--- config.mk ---
export PLATFORM = asap7
export DESIGN_NAME = uart_cmd_framer
export DESIGN_NICKNAME = d
export VERILOG_FILES = /design/src/rtl/uart_cmd_framer.sv
export SDC_FILE = /design/constraint.sdc
export NUM_CORES = 1
export LEC_CHECK = 0
export BUFFER_PORTS_ARGS = -buffer_cell BUFx2_ASAP7_75t_R
export CORE_MARGIN = 0.75
export CORE_UTILIZATION = 35
export CORNER = WC
export CTS_CLUSTER_DIAMETER = 5
export DETAILED_ROUTE_END_ITERATION = 16
export SLEW_MARGIN = 20
export SYNTH_ARGS = -nofsm -noshare
export SYNTH_HDL_FRONTEND = slang
export SYNTH_SLANG_ARGS = --single-unit
--- constraint.sdc ---
# times in ps, capacitances in fF
create_clock -name clk -period 460 [get_ports clk]
set_input_delay 92 -clock clk [delete_from_list [all_inputs] [get_ports clk]]
set_output_delay 92 -clock clk [all_outputs]
set_load 2 [all_outputs]
--- src/rtl/uart_cmd_framer.sv ---
// Assembles UART receiver bytes into 5-byte command frames (ID + 32-bit big-endian payload),
// with an inter-byte timeout, command-range checking and an ACK/NAK response byte.
module uart_cmd_framer #(
  parameter int unsigned TIMEOUT_CYCLES = 20000,
  parameter int unsigned MAX_CMD        = 15,
  parameter logic [7:0]  ACK_BYTE       = 8'h06,
  parameter logic [7:0]  NAK_BYTE       = 8'h15
) (
  input  logic        clk,
  input  logic        rst,
  input  logic        rx_busy,
  input  logic [7:0]  rx_data,
  output logic        cmd_valid,
  output logic [7:0]  cmd_id,
  output logic [31:0] cmd_payload,
  output logic        frame_err,
  output logic        timeout_err,
  output logic        ack_valid,
  output logic [7:0]  ack_data,
  input  logic        ack_ready,
  output logic        ack_overrun
);

  localparam int TW = $clog2(TIMEOUT_CYCLES);
  localparam logic [TW-1:0] TC_LAST   = TW'(TIMEOUT_CYCLES - 1);
  localparam logic [TW-1:0] TC_EXPIRE = TW'(TIMEOUT_CYCLES - 2);

  typedef enum logic {IDLE, PAYLOAD} state_t;

  state_t        state, state_next;
  logic [2:0]    cnt, cnt_next;
  logic [TW-1:0] tcnt, tcnt_next;
  logic [7:0]    cmd_byte, cmd_byte_next;
  logic [31:0]   shift_reg, shift_next;
  logic          prev_busy;
  logic          strobe;
  logic          frame_done;
  logic          expire;
  logic          legal;
  logic          resp_push;
  logic [7:0]    resp_byte;

  function automatic logic is_legal(input logic [7:0] id);
    return ({24'd0, id} <= 32'(MAX_CMD)) && (id != 8'd13) && (id != 8'd14);
  endfunction

  // Byte completion is the falling edge of the receiver busy flag.
  assign strobe = prev_busy & ~rx_busy;

  always_ff @(posedge clk) begin
    if (rst) begin
      prev_busy <= 1'b0;
      state     <= IDLE;
      cnt       <= 3'd0;
      tcnt      <= '0;
    end else begin
      prev_busy <= rx_busy;
      state     <= state_next;
      cnt       <= cnt_next;
      tcnt      <= tcnt_next;
    end
  end

  // Frame contents are plain data and need no reset; the FSM never reads them in IDLE.
  always_ff @(posedge clk) begin
    cmd_byte  <= cmd_byte_next;
    shift_reg <= shift_next;
  end

  always_comb begin
    state_next    = state;
    cnt_next      = cnt;
    tcnt_next     = tcnt;
    cmd_byte_next = cmd_byte;
    shift_next    = shift_reg;
    frame_done    = 1'b0;
    expire        = 1'b0;
    case (state)
      IDLE: begin
        tcnt_next = '0;
        if (strobe) begin
          cmd_byte_next = rx_data;
          shift_next    = 32'd0;
          cnt_next      = 3'd1;
          state_next    = PAYLOAD;
        end
      end
      PAYLOAD: begin
        if (strobe) begin
          shift_next = {shift_reg[23:0], rx_data};
          tcnt_next  = '0;
          if (cnt == 3'd4) begin
            frame_done = 1'b1;
            cnt_next   = 3'd0;
            state_next = IDLE;
          end else begin
            cnt_next = cnt + 3'd1;
          end
        end else if (tcnt == TC_EXPIRE) begin
          // Expire on the cycle the count would reach TIMEOUT_CYCLES-1; a strobe here wins.
          expire     = 1'b1;
          cnt_next   = 3'd0;
          tcnt_next  = '0;
          state_next = IDLE;
        end else if (tcnt != TC_LAST) begin
          tcnt_next = tcnt + TW'(1);
        end
      end
      default: state_next = IDLE;
    endcase
  end

  assign legal     = is_legal(cmd_byte);
  assign resp_push = frame_done | expire;
  assign resp_byte = (frame_done && legal) ? ACK_BYTE : NAK_BYTE;

  // Output stage: strobes and the accepted command, one cycle after the accepting edge.
  always_ff @(posedge clk) begin
    if (rst) begin
      cmd_valid   <= 1'b0;
      frame_err   <= 1'b0;
      timeout_err <= 1'b0;
      cmd_id      <= 8'd0;
      cmd_payload <= 32'd0;
    end else begin
      cmd_valid   <= frame_done & legal;
      frame_err   <= frame_done & ~legal;
      timeout_err <= expire;
      if (frame_done && legal) begin
        cmd_id      <= cmd_byte;
        cmd_payload <= shift_next;
      end
    end
  end

  // Single-entry response slot; a new response replaces an unconsumed one and flags it.
  always_ff @(posedge clk) begin
    if (rst) begin
      ack_valid   <= 1'b0;
      ack_data    <= 8'd0;
      ack_overrun <= 1'b0;
    end else if (resp_push) begin
      ack_valid <= 1'b1;
      ack_data  <= resp_byte;
      if (ack_valid && !ack_ready) ack_overrun <= 1'b1;
    end else if (ack_valid && ack_ready) begin
      ack_valid <= 1'b0;
    end
  end

endmodule

==> results of run 1 <==
## power breakdown
| group | internal [uW] | switching, uW | total (uW) |
|---|---|---|---|
| logic | 8.76 | 11.0 | 20.3 |
| registers | 225 | 4.19 | 229 |
| clock network | 37.5 | 74.3 | 112 |
| total | 271 | 89.5 | 361 |
## metal layers
layer | vias to the layer above | track usage (%)
M7 | - | 0
M6 | 0 | 0
M5 | 0 | 2.16
M4 | 41 | 2.58
M3 | 166 | 10.7
M2 | 2121 | 14.7
M1 | 1592 | -
## kinds of logic after synthesis
family | Yosys count | share of synthesized area (%)
other cells | 1 | 0.0701
flops | 108 | 50.5
xor+xnor | 4 | 1.05
compound gates | 96 | 17.0
buf+inv | 136 | 12.9
simple gates | 127 | 18.5
## stage by stage
stage / instance area, um^2 / setup slack (ps) / hold slack (ps)
5_1_grt: 68.3 / 31.9 / 16.3
6_report: 68.3 / 41.9 / 22.7
3_5_place_dp: 66.3 / 27.0 / 72.9
2_1_floorplan: 62.5 / 28.5 / 70.3
4_1_cts: 68.3 / 41.0 / 22.1
3_3_place_gp: 66.3 / 30.2 / 72.4
## how the worst min path moves through the flow
stage,start,endpoint,slack [ps],cells after the start
floorplan,shift_reg[24],shift_reg[24],70,1
global placement,shift_reg[24],shift_reg[24],72,1
detailed placement,shift_reg[24],shift_reg[24],73,1
CTS,rx_data[2],cmd_byte[2],22,2
global route,rx_data[1],cmd_byte[1],16,2
finish,rx_data[2],cmd_byte[2],23,2
## worst max-delay path, cell delays in order, from the launching register on
cell and delay, ps:
DFFHQNx1 108, OR5x1 84, OR3x1 69, OR4x1 71, NAND2x1 20, AND3x2 43
## layout make-up
| class | count | area (um^2) | share of cell area, % |
|---|---|---|---|
| Clock buffer | 11 | 1.06 | 1.56 |
| Tap cell | 98 | 2.86 | 4.18 |
| Tie cell | 4 | 0.175 | 0.256 |
| Multi-Input combinational cell | 227 | 22.8 | 33.3 |
| Clock inverter | 5 | 0.962 | 1.41 |
| Inverter | 70 | 3.09 | 4.52 |
| Timing Repair Buffer | 77 | 5.90 | 8.64 |
| Sequential cell | 108 | 31.5 | 46.1 |
## cells in the mapped netlist, types with 3 or more instances
master,number
AND2x2,9
AND3x1,24
AND4x1,5
AO21x1,24
AO32x1,32
AOI21x1,4
BUFx2,62
DFFHQNx1,108
INVx1,69
NAND2x1,12
NOR2x1,17
OA211x2,3
OAI21x1,27
OAI22x1,4
OR2x2,9
OR3x1,36
OR4x1,8
XNOR2x2,3
==> impl_metrics.toml, run 1 <==
[setup_path]
cp_max_fo = 5
crit_start = "tcnt[2]"
reg2reg_depth = 5
rrSetupSlack_ps = 42
startpoint_type = "flip-flop"
critPathKind = "reg -> reg"
timing.rr.start = "tcnt[2]"
crit_end = "tcnt[11]"
crit_required_ps = 536
critPathArrivalTime_ps = 495
worstSetupEndpointType = "flip-flop"
timing.rr.end = "tcnt[11]"

[final_layout]
final_common_cell = "DFFHQNx1"
num-fill-cells = 863
final_cell_mix = "DFFHQNx1 (108), BUFx2 (73), INVx1 (68), OR3x1 (36), AO32x1 (32)"
fin_util_pct = 38.7
antenna-diode-count = 0
area_delta_synth_final_pct = 9.59
final_cells = 600
fin_nets = 509
drive_gt1_share_pct = 24.7

[power_and_ir_drop]
cellPowerDensity_mw_per_mm2 = 5280
vdd_drop_max_uv = 1520
power.total_uw = 361
p_leak_uw = 0.889

[timing]
clock.fmax_ghz = 2.39
drv_slew = 0
fin_skew_ps = 8.03
finalSetupViolCount = 0
finalCritPeriodShare_pct = 90.9
max_slew_margin_pct = 34.6
fin_crit_ps = 418
worst_slew_pin_slew_ps = 209
finalHoldViolCount = 0
grt_setup_unrepaired = "false"
tns_ps = 0

[synth]
synth_top_flop_cell = "DFFHQNx1"
synth.top_cell.area_share_pct = 50.5
synth_seq_cells = 108
synth_top_cell_by_area = "DFFHQNx1"
synth.area.top_cells = "DFFHQNx1 (51%), BUFx2 (7.2%), AO32x1 (6.0%)"
yosysWarnings = 1
synth_async_sr_flop_share_pct = 0
avgSynthCellArea_um2 = 0.132
ys_seq_area_share_pct = 50.5
synth_area_um2 = 62.4
synth.distinct_cells = 31
synth_cells = 472

[routing]
ant_nets = 0
wl_m4_um = 89
first_iter_violations = 106
top_layer = "M5"
firstDrtPassIters = 4
drcViolationCount = 0
wl_m3_um = 474
num_vias = 3920
routed_wl_um = 1090
wl_m2_um = 486
viasPerCell = 6.53
wl_per_cell_um = 1.81

[clocking]
path_clk_slew_ps = 48
post-cts-setup-buffers = 0
htree_levels = 3
clock_sinks = 108
clock_latency_ps = 98
cts_hold_buf = 0
cts_resized = 0
cts-buffers-inserted = 9
cts-root-buf = "BUFx4"
cts_tree = "built"
clk_path_buf_depth = 2

[global_route]
grt_overflow_total = 0
grt_pass1_wl_um = 1760
grtUsageTotal_pct = 6.10
grt_pass1_vias = 3595
grt_max_degree = 42

[floorplanning]
core_area_um2 = 176
start_util_pct = 35.3
io_pins = 65
die_height_um = 14.8
dieWidth_um = 14.8
fp-row-count = 49
die_area_um2 = 220

[placed_design]
place_congestion = 0.523
dp_cells = 584
hpwl_um = 798
numPortBuffers = 60

[flow_run]
drv_cap = 0

[status]
status = "complete, no violations"

[hold_path]
min-delay-path-class = "in -> reg"
No activity file was read; power rests on OpenSTA's default activity.
==> run 2: changes to the inputs <==
--- a/config.mk
+++ b/config.mk
@@ -11,6 +11,7 @@
 export CORNER = WC
 export CTS_CLUSTER_DIAMETER = 5
 export DETAILED_ROUTE_END_ITERATION = 16
+export MAX_ROUTING_LAYER = M5
 export SLEW_MARGIN = 20
 export SYNTH_ARGS = -nofsm -noshare
 export SYNTH_HDL_FRONTEND = slang
==> impl_metrics.toml, run 2 (synthesized netlist as in run 1, its figures left out) <==
[timing]
finalSetupViolCount = 0
finalCritPeriodShare_pct = 91.0
clock.fmax_ghz = 2.39
grt_setup_unrepaired = "false"
drv_slew = 0
max_slew_margin_pct = 34.2
worst_slew_pin_slew_ps = 210
fin_skew_ps = 8.39
fin_crit_ps = 418
finalHoldViolCount = 0
tns_ps = 0

[floorplanning]
core_area_um2 = 176
die_height_um = 14.8
io_pins = 65
dieWidth_um = 14.8
fp-row-count = 49
die_area_um2 = 220
start_util_pct = 35.3

[setup_path]
crit_start = "tcnt[2]"
crit_path_max_incr_delay_ps = 107
critPathArrivalTime_ps = 495
timing.rr.start = "tcnt[2]"
worstSetupEndpointType = "flip-flop"
path_delay_family = "simple AND/OR/NAND/NOR gates"
crit_slowest_cell = "DFFHQNx1"
critPathKind = "reg -> reg"
crit_required_ps = 536
cp_max_fo = 5
crit_buf_inv = 0
path_cells = "OR5x1 > OR3x1 > OR4x1 > NAND2x1 > AND3x2"
startpoint_type = "flip-flop"

[placed_design]
hpwl_um = 798
place_area_um2 = 66.3
numPortBuffers = 60
dp_cells = 584
place_congestion = 0.573

[final_layout]
area_delta_synth_final_pct = 10.5
fin_nets = 509
final_cells = 600
final_cell_mix = "DFFHQNx1 (108), BUFx2 (71), INVx1 (68), OR3x1 (36), AO32x1 (32)"
final_common_cell = "DFFHQNx1"
drive_gt1_share_pct = 24.7
antenna-diode-count = 0
design_area_um2 = 68.9

[routing]
wl_m4_um = 84
routed_wl_um = 1080
ant_nets = 0
first_iter_violations = 76
firstDrtPassIters = 4
wl_per_cell_um = 1.80
drcViolationCount = 0
wl_m3_um = 470
viasPerCell = 6.40
num_vias = 3838
wl_m2_um = 492

[global_route]
grt_overflow_total = 0
grtUsageTotal_pct = 7.95
grt_pass1_vias = 3580
grt_max_degree = 42
grt_pass1_wl_um = 1770

[flow_run]
drv_cap = 0

[clocking]
clock_latency_ps = 98
htree_levels = 3
cts-root-buf = "BUFx4"
cts_resized = 0
cts_hold_buf = 0
cts-buffers-inserted = 9
clock_sinks = 108
path_clk_slew_ps = 50
post-cts-setup-buffers = 0
clk_path_buf_depth = 2
cts_tree = "built"

[power_and_ir_drop]
vdd_drop_max_uv = 1980
cellPowerDensity_mw_per_mm2 = 5500
p_leak_uw = 0.898

[status]
status = "complete, no violations"

[hold_path]
hp-start = "rx_data[2]"
min-delay-path-class = "in -> reg"
## run 2: final timing paths
kind	endpoint	slack, ps	cells after the start
worst max-delay path	tcnt[11]	42	5
worst min-delay path	cmd_byte[2]	23	2
worst max register to register	tcnt[11]	42	5
worst min register to register	shift_reg[26]	72	1
## run 2: where the power goes
| part | switching [uW] | internal (uW) |
|---|---|---|
| registers | 4.15 | 225 |
| clock network | 77.5 | 52.1 |
| logic | 10.9 | 8.76 |
## run 2: per-stage QoR
stage | hold slack, ps | setup WS (ps) | total power, uW | util [%]
after CTS | 20.5 | 40.4 | 381 | 39.0
after floorplan | 70.3 | 28.5 | 256 | -
after detailed placement | 73.3 | 25.6 | 259 | 37.6
final | 23.0 | 41.5 | 379 | 39.0
after global routing | 15.6 | 29.3 | 388 | 39.0
after global placement | 72.4 | 30.2 | 259 | 37.6
## run 2: cell type report
type | instances | area, um^2
Clock buffer | 10 | 1.36
Timing Repair Buffer | 77 | 5.90
Fill cell | 856 | 108
Sequential cell | 108 | 31.5
Tie cell | 4 | 0.175
Multi-Input combinational cell | 227 | 22.8
Inverter | 70 | 3.09
Tap cell | 98 | 2.86
Clock inverter | 6 | 1.24
## run 2: routing by layer
metal | GRT usage, % | vias up | share of wire [%]
M4 | 2.50 | 38 | 7.8
M6 | - | 0 | 0
M2 | 14.9 | 2045 | 45
M3 | 10.7 | 164 | 43
M1 | - | 1591 | -
M7 | - | - | 0
M5 | 2.05 | 0 | 3.1
==> run 3: changes to the inputs <==
--- a/config.mk
+++ b/config.mk
@@ -11,6 +11,7 @@
 export CORNER = WC
 export CTS_CLUSTER_DIAMETER = 5
 export DETAILED_ROUTE_END_ITERATION = 16
+export GPL_TIMING_DRIVEN = 0
 export MAX_ROUTING_LAYER = M5
 export SLEW_MARGIN = 20
 export SYNTH_ARGS = -nofsm -noshare
==> impl_metrics.toml, run 3 (synthesized netlist as in run 1, its figures left out) <==
[status]
status = "complete, no violations"

[setup_path]
crit_required_ps = 536
startpoint_type = "flip-flop"
rrSetupSlack_ps = 13
critPathArrivalTime_ps = 523
timing.rr.end = "tcnt[11]"
critPathKind = "reg -> reg"
timing.rr.start = "tcnt[4]"
reg2reg_depth = 5
cp_max_fo = 6
worstSetupEndpointType = "flip-flop"

[power_and_ir_drop]
cellPowerDensity_mw_per_mm2 = 5180
vdd_drop_max_uv = 1380
p_leak_uw = 1.00

[clocking]
cts_hold_buf = 0
cts-buffers-inserted = 9
htree_levels = 3
cts_tree = "built"
clock_latency_ps = 97
cts-root-buf = "BUFx4"
clk_path_buf_depth = 2
clock_sinks = 108
path_clk_slew_ps = 46

[final_layout]
drive_gt1_share_pct = 32.2
final_common_cell = "BUFx2"
final_cell_mix = "BUFx2 (132), DFFHQNx1 (108), INVx1 (69), OR3x1 (36), AO32x1 (32)"
final_cells = 657
antenna-diode-count = 0
fin_nets = 567
area_delta_synth_final_pct = 15.8

[timing]
worst_slew_pin_slew_ps = 89.2
finalHoldViolCount = 0
grt_setup_unrepaired = "false"
drv_slew = 0
max_slew_margin_pct = 72.1
fin_skew_ps = 8.20
finalSetupViolCount = 0
clock.fmax_ghz = 2.24
finalCritPeriodShare_pct = 97.2
timing.hold.ws_ps = 24.0
fin_crit_ps = 447

[floorplanning]
fp-row-count = 49
die_area_um2 = 220
start_util_pct = 35.3
dieWidth_um = 14.8
die_height_um = 14.8
io_pins = 65
core_area_um2 = 176

[placed_design]
hpwl_um = 909
numPortBuffers = 59
dp_cells = 632
place_congestion = 0.605

[global_route]
grt_max_degree = 17
grt_pass1_wl_um = 1910
grt_pass1_vias = 3953
grtUsageTotal_pct = 8.80
grt_overflow_total = 0

[hold_path]
holdPathEnd = "cmd_byte[2]"
hold_path_depth = 2
hp-start = "rx_data[2]"
min-delay-path-class = "in -> reg"

[routing]
firstDrtPassIters = 4
drcViolationCount = 0
routed_wl_um = 1200
wl_per_cell_um = 1.82
viasPerCell = 6.46
ant_nets = 0
num_vias = 4241
first_iter_violations = 98

[flow_run]
drv_cap = 0
-- run 3: cell count changes in the layout (fill, tap and decap cells not counted), sizes merged --
| cell | change |
|---|---|
| BUF | +61 |
| INV | -1 |
| CKINVDC | -3 |
-- run 3: how the worst max path moves through the flow --
| stage | slack [ps] | end | start |
|---|---|---|---|
| finish | 13 | tcnt[11] | tcnt[4] |
| global route | 3 | tcnt[11] | tcnt[4] |
| CTS | 3 | tcnt[11] | tcnt[0] |
| detailed placement | -40 | cmd_payload[4] | rx_busy |
| global placement | -38 | cmd_payload[6] | rx_busy |
| floorplan | 28 | tcnt[11] | tcnt[0] |
-- run 3: cell type report --
cell class	count	area, um^2
buffer	66	4.97
clock buffer	13	1.62
clock inverter	2	0.190
fill	877	104
inverter	70	3.09
multi-input combinational	227	22.8
sequential	108	31.5
tap	98	2.86
tie	4	0.175
timing repair buffer	69	5.03
-- run 3: where the power goes --
group | total, uW | switching, uW | internal, uW
clock network | 122 | 69.3 | 53.2
logic | 22.8 | 12.0 | 10.1
registers | 229 | 4.12 | 225
total | 374 | 85.3 | 288
-- run 3: through the flow --
| step | setup WS, ps | cell area (um^2) | setup TNS [ps] | power (uW) | utilization (%) |
|---|---|---|---|---|---|
| CTS | 3.35 | 71.5 | 0 | 375 | 40.5 |
| floorplan | 28.5 | 62.5 | 0 | 256 | - |
| finish | 12.9 | 72.2 | 0 | 374 | 40.9 |
| global route | 2.88 | 72.2 | 0 | 384 | 40.9 |
| detailed placement | -39.9 | 69.6 | -1178 | 261 | 39.5 |
| global placement | -38.2 | 69.6 | -1147 | 261 | 39.5 |
-- run 3: repair_timing --
action | in CTS | in global routing
setup buffers | 1 | 9
pin swaps | 0 | 3
gates resized for setup | 1 | 1
endpoints found under the setup margin | 28 | 34
-- run 3: worst max-delay path, cell delays in order (launching register included) --
cell      delay [ps]
DFFHQNx1         113
OR5x1            107
OR3x1             70
OR4x1             71
NAND2x1           21
AND3x2            43
-- run 3: routing by layer --
metal / wire [um] / up-vias / global-route usage, % / part of all wire [%]
M7: 0 / - / - / 0
M6: 0 / 0 / - / 0
M5: 39 / 0 / 2.73 / 3.3
M4: 92 / 47 / 2.05 / 7.7
M3: 542 / 215 / 12.3 / 45
M2: 524 / 2273 / 16.2 / 44
M1: - / 1706 / - / -
